## config.mk

```make
export PLATFORM = ihp-sg13g2
export DESIGN_NAME = uart_port_arbiter
export DESIGN_NICKNAME = d
export VERILOG_FILES = /design/src/rtl/uart_port_arbiter.sv
export SDC_FILE = /design/constraint.sdc
export NUM_CORES = 1
export LEC_CHECK = 0
export BUFFER_PORTS_ARGS = -buffer_cell sg13g2_buf_2
export CAP_MARGIN = 20
export CORE_MARGIN = 20
export CORE_UTILIZATION = 55
export CTS_BUF_LIST = sg13g2_buf_2
export DETAILED_ROUTE_END_ITERATION = 6
export PLACE_DENSITY_LB_ADDON = 0.3
export SETUP_SLACK_MARGIN = 0.05
export SYNTH_ARGS = -nofsm -noshare
export SYNTH_HDL_FRONTEND = slang
export SYNTH_SLANG_ARGS = --single-unit
```

## constraint.sdc

```tcl
create_clock -name clk -period 1.6 [get_ports clk]
set_input_delay 0.16 -clock clk [delete_from_list [all_inputs] [get_ports clk]]
set_output_delay 0.16 -clock clk [all_outputs]
set_load 0.01 [all_outputs]
```

## src/rtl/uart_port_arbiter.sv

```systemverilog
`default_nettype none
// ============================================================================
// Module      : uart_port_arbiter
// Description : Shares one host UART among four downstream UART ports.
//               Start bits on the downstream RX lines are latched as
//               requests. Requests are served round-robin, and each grant is
//               held until both the granted RX line and the host TX line
//               have been idle for IDLE_BITS bit times. A host override can
//               force a fixed port.
// Revision    : 1.0 - initial release
// ============================================================================
module uart_port_arbiter #(
  parameter int CLKS_PER_BIT = 434,
  parameter int IDLE_BITS    = 20
) (
  input  logic       clk,
  input  logic       reset,
  input  logic [3:0] rx_in,
  input  logic       tx_host,
  input  logic       force_en,
  input  logic [1:0] force_sel,
  output logic [1:0] sel,
  output logic       grant_valid,
  output logic [3:0] pending
);

  localparam int               IDLE_LIMIT = IDLE_BITS * CLKS_PER_BIT;
  localparam int               CNT_W      = $clog2(IDLE_LIMIT + 1);
  localparam logic [CNT_W-1:0] CNT_LAST   = CNT_W'(IDLE_LIMIT - 1);
  localparam logic [CNT_W-1:0] CNT_MAX    = CNT_W'(IDLE_LIMIT);

  typedef enum logic [1:0] {
    ST_IDLE   = 2'd0,
    ST_GRANT  = 2'd1,
    ST_FORCED = 2'd2
  } state_t;

  // Synchronizer chain, edge-detect delay stage and registered fall strobe
  logic [3:0] rx_meta_q, rx_meta_d;
  logic [3:0] rx_sync_q, rx_sync_d;
  logic [3:0] rx_dly_q,  rx_dly_d;
  logic [3:0] rx_fall_q, rx_fall_d;
  logic       tx_meta_q, tx_meta_d;
  logic       tx_sync_q, tx_sync_d;

  // Arbiter state
  state_t           state_q, state_d;
  logic [1:0]       sel_q, sel_d;
  logic             grant_valid_q, grant_valid_d;
  logic [3:0]       pending_q, pending_d;
  logic [1:0]       last_q, last_d;
  logic [CNT_W-1:0] cnt_q, cnt_d;

  // Combinational helpers
  logic [3:0] granted_mask;
  logic       line_idle;
  logic       win_found;
  logic [1:0] win_idx;
  logic [1:0] cand;

  // Next values for the input synchronizers; the fall strobe is registered
  // so the request latch sees a clean single-cycle pulse per start bit.
  always_comb begin
    rx_meta_d = rx_in;
    rx_sync_d = rx_meta_q;
    rx_dly_d  = rx_sync_q;
    rx_fall_d = rx_dly_q & ~rx_sync_q;
    tx_meta_d = tx_host;
    tx_sync_d = tx_meta_q;
  end

  // Request latch, round-robin winner search and grant state machine
  always_comb begin
    state_d       = state_q;
    sel_d         = sel_q;
    grant_valid_d = grant_valid_q;
    last_d        = last_q;
    cnt_d         = cnt_q;
    granted_mask  = 4'b0000;
    win_found     = 1'b0;
    win_idx       = last_q;
    cand          = 2'd0;

    // Only an arbitrated grant masks its own port; forced ports still latch.
    if (state_q == ST_GRANT) begin
      granted_mask[sel_q] = 1'b1;
    end
    pending_d = pending_q | (rx_fall_q & ~granted_mask);

    // Search order last+1, last+2, last+3, last (2-bit wrap-around).
    for (int k = 1; k <= 4; k++) begin
      cand = last_q + 2'(k);
      if (!win_found && pending_q[cand]) begin
        win_found = 1'b1;
        win_idx   = cand;
      end
    end

    line_idle = rx_sync_q[sel_q] & tx_sync_q;

    if (force_en) begin
      state_d       = ST_FORCED;
      sel_d         = force_sel;
      grant_valid_d = 1'b1;
      cnt_d         = '0;
    end else begin
      case (state_q)
        ST_IDLE: begin
          if (win_found) begin
            state_d            = ST_GRANT;
            sel_d              = win_idx;
            last_d             = win_idx;
            grant_valid_d      = 1'b1;
            cnt_d              = '0;
            pending_d[win_idx] = 1'b0;
          end
        end
        ST_GRANT: begin
          if (line_idle) begin
            if (cnt_q == CNT_LAST) begin
              state_d       = ST_IDLE;
              grant_valid_d = 1'b0;
              cnt_d         = '0;
            end else if (cnt_q != CNT_MAX) begin
              cnt_d = cnt_q + CNT_W'(1);
            end
          end else begin
            cnt_d = '0;
          end
        end
        ST_FORCED: begin
          state_d       = ST_IDLE;
          grant_valid_d = 1'b0;
          last_d        = force_sel;
          cnt_d         = '0;
        end
        default: begin
          state_d       = ST_IDLE;
          grant_valid_d = 1'b0;
          cnt_d         = '0;
        end
      endcase
    end
  end

  // State register; synchronizers reset to the idle-high line level
  always_ff @(posedge clk or posedge reset) begin
    if (reset) begin
      rx_meta_q     <= 4'b1111;
      rx_sync_q     <= 4'b1111;
      rx_dly_q      <= 4'b1111;
      rx_fall_q     <= 4'b0000;
      tx_meta_q     <= 1'b1;
      tx_sync_q     <= 1'b1;
      state_q       <= ST_IDLE;
      sel_q         <= 2'd0;
      grant_valid_q <= 1'b0;
      pending_q     <= 4'b0000;
      last_q        <= 2'd3;
      cnt_q         <= '0;
    end else begin
      rx_meta_q     <= rx_meta_d;
      rx_sync_q     <= rx_sync_d;
      rx_dly_q      <= rx_dly_d;
      rx_fall_q     <= rx_fall_d;
      tx_meta_q     <= tx_meta_d;
      tx_sync_q     <= tx_sync_d;
      state_q       <= state_d;
      sel_q         <= sel_d;
      grant_valid_q <= grant_valid_d;
      pending_q     <= pending_d;
      last_q        <= last_d;
      cnt_q         <= cnt_d;
    end
  end

  assign sel         = sel_q;
  assign grant_valid = grant_valid_q;
  assign pending     = pending_q;

endmodule
`default_nettype wire

```

-- Word-level counts from Yosys, hierarchy flattened
Index checks and enable logic that the tools add are counted.
- add/subtract/negate cells: 4
- $mul: 0
- div/mod/pow operators: 0
- magnitude comparators: 8
- equal/unequal tests: 9
- shift operators: 0
- muxes and demuxes: 46
- bitwise gates (word level): 9
- reductions and logical operators: 16
- operators by type and width (cell ; count):
    two-way mux 14 bit ; 5
    case mux 14 bit (2 select lines) ; 1
    two-way mux 2 bit ; 11
    < comparator 2 x 3 -> 1 bit, second input constant ; 6
    two-way mux 4 bit ; 4
    two-way mux 1 bit ; 15
    adder 14 x 1 -> 14 bit, second input constant ; 1
    == test 14 bit, second input constant ; 1
    != test 14 bit, second input constant ; 1
    bitwise AND 4 bit ; 3
    NOT 4 bit ; 3
    binary-select mux 1 bit (select 2 bit) ; 5
    case mux 2 bit (2 select lines) ; 2
    != test 3 bit, second input constant ; 2
    AND reduction 3 bit ; 2
    nonzero test 2 bit ; 3
    logical AND 1 bit ; 5
    != test 5 x 3 -> 1 bit, second input constant ; 1
    adder 2 bit, second input constant ; 2
    demux 1 bit (select 2 bit) ; 2
    >= comparator 2 x 1 -> 1 bit, second input constant ; 2
    bitwise OR 4 bit ; 1
    AND reduction 2 bit ; 2
    zero test 1 bit ; 3
    9 further kinds ; 9
- bits in registers: 43
- latch bits: 0
- bits in writable memories: 0
- ROM bits: 0
- input port bits: 10
- output and inout port bits: 7
- logic and storage cells: 104
- memories kept: 0

-- Depth between registers and ports, before layout
Gate-level depths: netlist (run 1).
- depth after elaboration: 22
- mapped depth: 7

-- Worst setup path before layout (run 1)
OpenSTA, ideal clock, no wires.
- path kind: reg2reg
- from: register sel_q[0], in the netlist sel[0]
- to: register cnt_q[6]
- setup time: 0.128 ns
- arrival time: 1.033 ns
- path slack: 0.439 ns
- cell stages (with the launch flop): 7
- buffers on the path: 1
- clock period less this slack: 1.161 ns
- path through: dfrbpq_1 mux2_1 or3_1 a221oi_1 buf_2 nand4_1 o21ai_1
- word-level cells in the longest chain between the ends: 6
- elaborated cells on any way between the ends: 8
- RTL lines (item ; line ; text):
    start, declared ; 48 ; logic [1:0] sel_q, sel_d;
    start signal, assigned ; 169 ; sel_q <= sel_d;
    binary-select mux 1 bit (select 2 bit) (*) ; 99 ; line_idle = rx_sync_q[sel_q] & tx_sync_q;
    two-way mux 1 bit (implied by the code) (*) ; 99 ;
    bitwise AND 1 bit (*) ; 99 ;
    two-way mux 14 bit ; 119 ; if (line_idle) begin
    case mux 14 bit (2 select lines) ; 107 ; case (state_q)
    two-way mux 14 bit ; 101 ; if (force_en) begin
    end signal, assigned ; 173 ; cnt_q <= cnt_d;
    end, declared ; 52 ; logic [CNT_W-1:0] cnt_q, cnt_d;
Mark *: on every way between the ends. The rest lies on a longest branch, timed or not. The select of a mux whose other input is x is not followed.
A chain may end at the register's enable or synchronous reset.

-- Worst setup path after layout (run 1)
Same ends and word-level chain as after synthesis.

==> results of run 1 <==
-- worst max-delay path by stage --
stage / endpoint / slack [ns] / cells past startpoint
global route: cnt_q[8] / 0.17 / 6
global placement: cnt_q[6] / 0.34 / 6
floorplan: cnt_q[6] / 0.44 / 6
detailed placement: cnt_q[13] / 0.23 / 6
CTS: cnt_q[8] / 0.22 / 6
finish: cnt_q[6] / 0.29 / 6
-- Yosys cell counts --
master    count  area [µm²]
a21oi_2       1       14.52
or4_1         1       14.52
a21oi_1      25       226.8
nand3b_1      5       63.50
dfrbpq_1     43        2107
and3_1        1       12.70
nand4_1       7       76.20
inv_1        20       108.9
or3_1         1       12.70
buf_8         1       23.59
buf_2         3       27.22
nand2b_1      7       63.50
nor2b_1      14       127.0
a21o_1        1       12.70
nor2_1        9       65.32
nor4_2        2       43.55
o21ai_1      20       181.4
nor3_1        5       45.36
mux2_1        4       72.58
nor4_1        3       32.66
buf_1         3       21.77
or2_1         3       27.22
and2_1        2       18.14
nand2_1      22       159.7
nand3_1       8       72.58
a221oi_1      1       14.52
-- worst max-delay path, stage by stage, from the launching register on --
cell and delay, ns:
dfrbpq_1 0.22, mux2_1 0.17, or3_1 0.17, a221oi_1 0.21
buf_1 0.22, nand4_1 0.15, o21ai_1 0.05
-- layout make-up --
type                            instances  area (µm²)
Fill cell                             306        2047
Inverter                               20       108.9
Sequential cell                        43        2107
Timing Repair Buffer                   43       404.6
Clock buffer                            9       81.65
Multi-Input combinational cell        142        1357
Clock inverter                          5       27.22
-- what timing repair did --
item	CTS	global route
endpoints found under the setup margin	0	5
hold endpoints to repair	2	4
setup buffers	0	4
hold buffers	2	4
-- metrics by stage --
step | hold slack (ns) | setup slack (ns)
2_1_floorplan | 0.1836 | 0.4387
3_3_place_gp | 0.1843 | 0.3432
3_5_place_dp | 0.1862 | 0.2260
4_1_cts | 0.001046 | 0.2207
5_1_grt | 0.06672 | 0.1674
6_report | 0.08345 | 0.2928
-- registers in the layout, indices dropped and copies added, names as in the netlist --
signal,flops
cnt_q,14
grant_valid,1
last_q,2
pending,4
rx_dly_d,4
rx_dly_q,4
rx_fall_q,4
rx_meta_q,4
sel,2
state_q,2
tx_meta_q,1
tx_sync_q,1
-- cells by family (layout without fill, tap and decap cells) --
| family | count (synthesis) | in the layout | synth area share [%] |
|---|---|---|---|
| AOI/OAI and AO/OA | 48 | 48 | 12.34 |
| buffers and inverters | 27 | 77 | 4.978 |
| DFF | 43 | 43 | 57.79 |
| muxes | 4 | 4 | 1.991 |
| and+or+nand+nor | 90 | 90 | 22.90 |
-- routing by layer --
metal | vias up | wire (µm) | track usage, %
Metal1 | 851 | - | -
Metal2 | 646 | 2990 | 14.14
Metal3 | 25 | 2259 | 8.200
Metal4 | 0 | 129 | 0
Metal5 | - | 0 | 0
-- where the power goes --
group	internal, mW	total, mW	switching, mW
combinational	0.154	0.306	0.152
sequential	1.55	1.63	0.0766
clock	0.120	0.342	0.221
total	1.82	2.27	0.450
-- cells in the final DEF (no fill, tap or decap) --
master          n
a21o_1          1
a21oi_1        25
a21oi_2         1
a221oi_1        1
and2_1          2
and3_1          1
buf_1          19
buf_2          26
buf_4           1
dfrbpq_1       43
dlygate4sd3_1   6
inv_1          25
mux2_1          4
nand2_1        22
nand2b_1        7
nand3_1         8
nand3b_1        5
nand4_1         7
nor2_1          9
nor2b_1        14
nor3_1          5
nor4_1          3
nor4_2          2
o21ai_1        20
or2_1           3
or3_1           1
or4_1           1
==> out/qor.txt, run 1 <==
Status = finished, final reports clean
Number of diodes = 0
Placement Cell Area = 0.003843 mm²
Detailed router's first-iteration violation count = 107
Clock sinks = 43
Static Leak = 147.7 nW
CP startpoint kind = flip-flop
FF-to-FF setup slack = 0.29 ns
Flops & latches, synth = 43
Count of pins over their slew limit = 0
Mean number of vias per cell = 5.809
RR Endpoint = cnt_q[6]
Crit-path max FO = 8
Fin area = 0.004086 mm²
Starting Density = 59.44%
Final setup vio count = 0
Worst EP required = 1.73 ns
CTS Buffer Depth = 2
Initial antenna violation count = 0
N_taps = 0
Global placement routability congestion = 0.5043
Kind of critical path = flip-flop to flip-flop
DIE WIDTH = 121.4 µm
Number of CTS-inserted buffers = 9
Share of cells above drive strength 1 = 11.45%
Cells after Synth = 212
Hold Path Depth = 3
Vias in the first global route = 1,477
P&R area growth vs syn = 12.10%
Routed len/inst = 20.53 µm
RSZ-0062 raised after global routing = false
Worst hold path class = input port to flip-flop
DRC errors left = 0
# IOs = 17
Routed Antenna Nets = 0
Slew @ Worst Pin = 0.2788 ns
Hpwl dp = 3877 µm
DR vias = 1,522
Post-Syn Area per Cell = 17.19 µm²
Overflow after GRT = 0
Final WL = 5378 µm
Fin util = 66.63%
Clk Latency, worst-skew pair = 0.25 ns
Critical Path AT = 1.43 ns
Register area share after synthesis = 57.79%
VDD IR max = 0.002765 V
Crit path from = sel[0]
Die Height = 121.4 µm
Die area = 0.01474 mm²
Max-fanout violation count = 0
Port bufs = 16
F_max = 0.7650 GHz
H-tree depth = 3
Shortest period the worst path allows = 1.307 ns
FF-to-FF path depth = 6
CTS tree = built
Netlist cell types = 26
Relative slew slack = 88.88%
Clock root buffer = buf_2
Sum Neg Setup Slack = 0 ns
All-Layer GR Usage = 5.403%
WHS Endpoint = sel[1]
Yosys Warn Count = 1
Placed Cells incl. Taps = 238
Nets = 269
Syn nets = 222
DRT Pass-1 Iters = 4
Fin Clk Skew = 0.01087 ns
Clock transition at path regs = 0.07 ns
Row count = 20
Final Hold Fails = 0
Hold_sp = force_sel[1]
Final Power = 2.274 mW
First-pass GRT wire length = 8690 µm
Final std cells w/o fill = 262
Worst Setup End Kind = flip-flop
Worst r2r src = sel[0]
Largest net degree at the start of global routing = 9
Max cap viols = 0
Core area = 0.006133 mm²
Power density cells = 556.4 mW/mm²
Ratio of final minimum period to clock period = 81.70%
Post-CTS sizing = 0
Syn Std Cell Area = 0.003645 mm²
No activity file was read; power rests on OpenSTA's default activity.
==> run 2: changes to the inputs <==
- ABC_AREA: not set -> 1
- clock period: 1.6 -> 1.3 ns (I/O delays scaled with it)
==> run 2 against run 1 <==
The flow now finishes with violations (negative setup slack). Largest power group unchanged. Clock-buffer cell count did not move. Cell area up 13%. Highest routed layer unchanged. Clock power grew 23%.
==> out/qor.txt, run 2 <==
Worst r2r src = sel[1] (was sel[0])
Hpwl dp = 4393 µm (was 3877 µm)
Critical Path AT = 1.45 ns (was 1.43 ns)
Max-fanout violation count = 0 (unchanged)
Slew @ Worst Pin = 0.2255 ns (was 0.2788 ns)
Detailed router's first-iteration violation count = 109 (was 107)
Clk Latency, worst-skew pair = 0.25 ns (about the same)
Worst EP required = 1.44 ns (was 1.73 ns)
Area contributors post-synth = dfrbpq_1, nand2_1, nor2_1 (was dfrbpq_1, a21oi_1, o21ai_1)
DIE WIDTH = 123.8 µm (was 121.4 µm)
Clock transition at path regs = 0.07 ns (about the same)
Syn Std Cell Area = 0.003863 mm² (was 0.003645 mm²)
Mean number of vias per cell = 5.547 (was 5.809)
FF-to-FF setup slack = -0.009 ns (was 0.29 ns)
Syn nets = 262 (was 222)
Hold Path Depth = 3 (unchanged)
All-Layer GR Usage = 5.525% (was 5.403%)
Final setup vio count = 2 (was 0)
Post-synth top area cell = dfrbpq_1 (unchanged)
Commonest non-fill, non-tap cells in the layout = inv_1, nand2_1, dfrbpq_1 (was dfrbpq_1, buf_2, inv_1, a21oi_1, nand2_1)
Most numerous cell in the Yosys netlist = nand2_1 (was dfrbpq_1)
Clock sinks = 43 (unchanged)
DRT Pass-1 Iters = 4 (unchanged)
# IOs = 17 (unchanged)
Final Power = 3.417 mW (was 2.274 mW)
First-pass GRT wire length = 9720 µm (was 8690 µm)
Nets = 334 (was 269)
CTS tree = built (unchanged)
FF-to-FF path depth = 9 (was 6)
Final WL = 6169 µm (was 5378 µm)
Ratio of final minimum period to clock period = 100.7% (was 81.70%)
Status = complete, but fails checks (was finished, final reports clean)
Post-Syn Area per Cell = 15.33 µm² (was 17.19 µm²)
VDD IR max = 0.007140 V (was 0.002765 V)
Max cap viols = 0 (unchanged)
Clock root buffer = buf_2 (unchanged)
Power density cells = 738.5 mW/mm² (was 556.4 mW/mm²)
Port bufs = 16 (unchanged)
Fillers = 325 (was 306)
Global placement routability congestion = 0.4832 (was 0.5043)
Kind of critical path = flip-flop to flip-flop (unchanged)
Largest register FFs = 14 (unchanged)
Count of pins over their slew limit = 0 (unchanged)
Cells after Synth = 252 (was 212)
Static Leak = 149.9 nW (was 147.7 nW)
Core area = 0.006630 mm² (was 0.006133 mm²)
Vias in the first global route = 1,739 (was 1,477)
Die area = 0.01533 mm² (was 0.01474 mm²)
Largest net degree at the start of global routing = 9 (unchanged)
Share of cells above drive strength 1 = 24.77% (was 11.45%)
Worst Setup End Kind = flip-flop (unchanged)
RR Endpoint = cnt_q[7] (was cnt_q[6])
Number of CTS-inserted buffers = 9 (unchanged)
Most used DFF post-synth = dfrbpq_1 (unchanged)
Fin Clk Skew = 0.005755 ns (was 0.01087 ns)
N_taps = 0 (unchanged)
WHS Endpoint = sel[1] (unchanged)
Shortest period the worst path allows = 1.309 ns (was 1.307 ns)
Overflow after GRT = 0 (unchanged)
Hold_sp = force_sel[1] (unchanged)
Register area share after synthesis = 54.53% (was 57.79%)
Final setup margin = -0.008547 ns (was 0.2928 ns)
Crit-path max FO = 6 (was 8)
H-tree depth = 3 (unchanged)
DRC errors left = 0 (unchanged)
Die Height = 123.8 µm (was 121.4 µm)
Top post-synthesis cells by count = nand2_1, dfrbpq_1, inv_1 (was dfrbpq_1, a21oi_1, nand2_1)
Routed Antenna Nets = 0 (unchanged)
Worst hold path class = input port to flip-flop (unchanged)
Yosys Warn Count = 1 (unchanged)
CP startpoint kind = flip-flop (unchanged)
DR vias = 1,814 (was 1,522)
Worst slack at placement = 0.004681 ns (was 0.2260 ns)
RSZ-0062 raised after global routing = true (was false)
Crit path from = sel[1] (was sel[0])
Final Hold Fails = 0 (unchanged)
Commonest non-fill, non-tap cell in the layout = inv_1 (was dfrbpq_1)
Flops & latches, synth = 43 (unchanged)
Row count = 21 (was 20)
Relative slew slack = 91.01% (was 88.88%)
Top-area cell type share of the netlist area = 54.53% (was 57.79%)
Reg with most FFs = cnt_q (unchanged)
Netlist cell types = 25 (was 26)
Failing checks = negative setup slack
CTS Buffer Depth = 2 (unchanged)
P&R area growth vs syn = 19.77% (was 12.10%)
Sum Neg Setup Slack = -0.01052 ns (was 0 ns)
Starting Density = 58.26% (was 59.44%)
Initial antenna violation count = 0 (unchanged)
F_max = 0.7642 GHz (was 0.7650 GHz)
Number of diodes = 0 (unchanged)
Routed len/inst = 18.87 µm (was 20.53 µm)
Fin util = 69.79% (was 66.63%)
run 2: repair_timing:
item                                   in CTS  in global routing
resized for setup                           9                 25
endpoints found under the hold margin       6                  0
setup buffers                               5                  8
hold buffers                                6                  0
pin swaps                                   4                  9
setup endpoints to repair                  18                 23
run 2: metrics by stage:
| stage | hold WS [ns] | cells | cell area (µm²) |
|---|---|---|---|
| floorplan | 0.1808 | 252 | 3865 |
| global placement | 0.1840 | 294 | 4177 |
| detailed placement | 0.1842 | 294 | 4177 |
| CTS | 0.08118 | 319 | 4453 |
| global route | 0.07913 | 327 | 4627 |
| finish | 0.09137 | 327 | 4627 |
run 2: cell type report:
type | instances | area (µm²) | share of cell area [%]
Clock inverter | 5 | 27.22 | 0.5882
Multi-Input combinational cell | 166 | 1568 | 33.88
Clock buffer | 9 | 81.65 | 1.765
Inverter | 40 | 234.1 | 5.059
Timing Repair Buffer | 64 | 598.8 | 12.94
Sequential cell | 43 | 2117 | 45.76
run 2: how the worst max path moves through the flow:
stage / to / slack (ns) / depth (start not counted)
floorplan: cnt_q[2] / 0.05 / 10
global placement: cnt_q[6] / 0.06 / 10
finish: cnt_q[7] / -0.009 / 9
CTS: cnt_q[7] / 0.04 / 9
global route: cnt_q[7] / -0.09 / 10
detailed placement: cnt_q[7] / 0.005 / 10
run 2: cells by family (layout without fill, tap and decap cells):
family | after synthesis | in the layout | share of synthesized area [%]
and+or+nand+nor | 125 | 125 | 26.59
DFF | 43 | 43 | 54.53
buffers and inverters | 43 | 118 | 7.891
AOI/OAI and AO/OA | 36 | 36 | 8.829
xor gates and xnor gates | 3 | 3 | 1.127
muxes | 2 | 2 | 1.033
run 2: report_power, final:
| group | switching (mW) | internal, mW |
|---|---|---|
| logic | 0.563 | 0.439 |
| registers | 0.0733 | 1.92 |
| clock network | 0.271 | 0.148 |
| total | 0.908 | 2.51 |
run 2: critical path, stage by stage (launching register included):
cell	delay [ns]
dfrbpq_1	0.24
nor2_1	0.11
nand2_1	0.06
nand2_1	0.05
nor2_1	0.07
nor3_2	0.12
nand3_1	0.16
nand2_2	0.11
buf_2	0.11
mux2_2	0.17
run 2: layer usage:
metal   GRT usage [%]  vias up  wire, µm
Metal5              0        -         0
Metal4              0        0       135
Metal3          8.659       20      2682
Metal2          14.13      814      3351
Metal1              -      980         -
==> run 3: changes to the inputs <==
- SETUP_SLACK_MARGIN: 0.05 -> not set
==> run 3 against run 2 <==
The run now ends clean. Combinational power increased by 6%. Flip-flop and latch count unchanged. Critical path depth increased by 2. Non-clock buffer count decreased by 2. Via count increased by 3.7%. Critical endpoint is now cnt_q[3]. Cell area about the same.
==> out/qor.txt, run 3 (synthesis results as in run 2) <==
Worst slack at placement = -0.02656 ns (was 0.004681 ns)
Count of pins over their slew limit = 0 (unchanged)
Static Leak = 151.2 nW (was 149.9 nW)
Final WL = 6452 µm (was 6169 µm)
Number of CTS-inserted buffers = 9 (unchanged)
Ratio of final minimum period to clock period = 99.16% (was 100.7%)
# IOs = 17 (unchanged)
P&R area growth vs syn = 19.73% (was 19.77%)
Routed Antenna Nets = 0 (unchanged)
Clock sinks = 43 (unchanged)
DRT Pass-1 Iters = 4 (unchanged)
RSZ-0062 raised after global routing = true (unchanged)
Final std cells w/o fill = 325 (was 327)
Reg with most FFs = cnt_q (unchanged)
Overflow after GRT = 0 (unchanged)
Worst Setup End Kind = flip-flop (unchanged)
Number of diodes = 0 (unchanged)
CP startpoint kind = flip-flop (unchanged)
Clock transition at path regs = 0.07 ns (about the same)
Row count = 21 (unchanged)
Share of cells above drive strength 1 = 23.69% (was 24.77%)
Mean number of vias per cell = 5.791 (was 5.547)
VDD IR max = 0.006588 V (was 0.007140 V)
Hold Slack = 0.1050 ns (was 0.09137 ns)
Commonest non-fill, non-tap cells in the layout = inv_1, dfrbpq_1, nand2_1 (was inv_1, nand2_1, dfrbpq_1)
Port bufs = 16 (unchanged)
Routed len/inst = 19.85 µm (was 18.87 µm)
DR vias = 1,882 (was 1,814)
Clock root buffer = buf_2 (unchanged)
DIE WIDTH = 123.8 µm (unchanged)
Die Height = 123.8 µm (unchanged)
Initial antenna violation count = 0 (unchanged)
DRC errors left = 0 (unchanged)
F_max = 0.7758 GHz (was 0.7642 GHz)
Nets = 332 (was 334)
Critical Path AT = 1.41 ns (was 1.45 ns)
Fin util = 69.76% (was 69.79%)
Largest net degree at the start of global routing = 9 (unchanged)
CTS tree = built (unchanged)
Final setup margin = 0.01094 ns (was -0.008547 ns)
Slew @ Worst Pin = 0.2179 ns (was 0.2255 ns)
Clk Latency, worst-skew pair = 0.25 ns (about the same)
Fin Clk Skew = 0.009900 ns (was 0.005755 ns)
Max-fanout violation count = 0 (unchanged)
CTS Buffer Depth = 2 (unchanged)
Sum Neg Setup Slack = 0 ns (was -0.01052 ns)
Detailed router's first-iteration violation count = 86 (was 109)
Shortest period the worst path allows = 1.289 ns (was 1.309 ns)
Die area = 0.01533 mm² (unchanged)
Fillers = 311 (was 325)
Worst EP required = 1.42 ns (was 1.44 ns)
Crit-path max FO = 8 (was 6)
Hpwl dp = 4501 µm (was 4393 µm)
Vias in the first global route = 1,739 (unchanged)
Footprint of the multi-input gates = 0.001560 mm² (was 0.001568 mm²)
Max cap viols = 0 (unchanged)
Final Hold Fails = 0 (unchanged)
Largest register FFs = 14 (unchanged)
Placed Cells incl. Taps = 290 (was 294)
First-pass GRT wire length = 9856 µm (was 9720 µm)
Global placement routability congestion = 0.4833 (was 0.4832)
H-tree depth = 3 (unchanged)
Kind of critical path = flip-flop to flip-flop (unchanged)
Final setup vio count = 0 (was 2)
N_taps = 0 (unchanged)
Worst hold path class = input port to flip-flop (unchanged)
Core area = 0.006630 mm² (unchanged)
All-Layer GR Usage = 5.701% (was 5.525%)
Relative slew slack = 91.31% (was 91.01%)
Reg area = 0.002114 mm² (was 0.002117 mm²)
Power density cells = 754.8 mW/mm² (was 738.5 mW/mm²)
Status = finished, final reports clean (was complete, but fails checks)
Starting Density = 58.26% (unchanged)
run 3: cell type report:
class / instances / share of cell area (%)
repair buffers: 62 / 12.95
clock inverters: 5 / 0.5885
inverters: 40 / 5.257
flip-flops and latches: 43 / 45.70
multi-input cells: 166 / 33.74
clock buffers: 9 / 1.765
run 3: what timing repair did:
item,4_1_cts,5_1_grt
pin swaps,2,17
endpoints found under the hold margin,6,0
setup endpoints to repair,9,22
setup buffers,2,14
gates cloned,0,0
hold buffers,6,0
resized for setup,7,31
run 3: final timing paths:
check                                   end  cells past startpoint    startpoint  slack [ns]
max in group asynchronous          cnt_q[2]                      4         reset        0.76
worst min-delay path                 sel[1]                      3  force_sel[1]        0.10
min in group asynchronous            sel[1]                      2         reset        0.20
worst min register to register  rx_dly_d[1]                      0  rx_meta_q[1]        0.20
worst max register to register     cnt_q[3]                     11     last_q[0]        0.01
worst max-delay path               cnt_q[3]                     11     last_q[0]        0.01
run 3: stage by stage:
step / total power, mW / instance area (µm²)
6_report: 3.491 / 4625
4_1_cts: 3.266 / 4398
2_1_floorplan: 2.586 / 3863
5_1_grt: 3.655 / 4625
3_3_place_gp: 2.799 / 4135
3_5_place_dp: 2.815 / 4135
run 3: worst max-delay path: stages (launching register included):
cell	delay (ns)
dfrbpq_2	0.21
buf_8	0.10
inv_8	0.03
nor2_2	0.03
nor3_2	0.13
nor2_2	0.07
a21oi_2	0.10
nand3_1	0.15
nand2_2	0.15
buf_8	0.11
nand2_2	0.04
o21ai_1	0.04
run 3: power by group:
| part | internal, mW | switching (mW) |
|---|---|---|
| logic | 0.463 | 0.596 |
| clock network | 0.148 | 0.275 |
| registers | 1.92 | 0.0849 |
run 3: routing by layer:
metal	wire, µm	GRT usage (%)	up-vias
Metal1	-	-	979
Metal2	3370	14.65	866
Metal3	2826	8.887	37
Metal4	254	0	0
Metal5	0	0	-
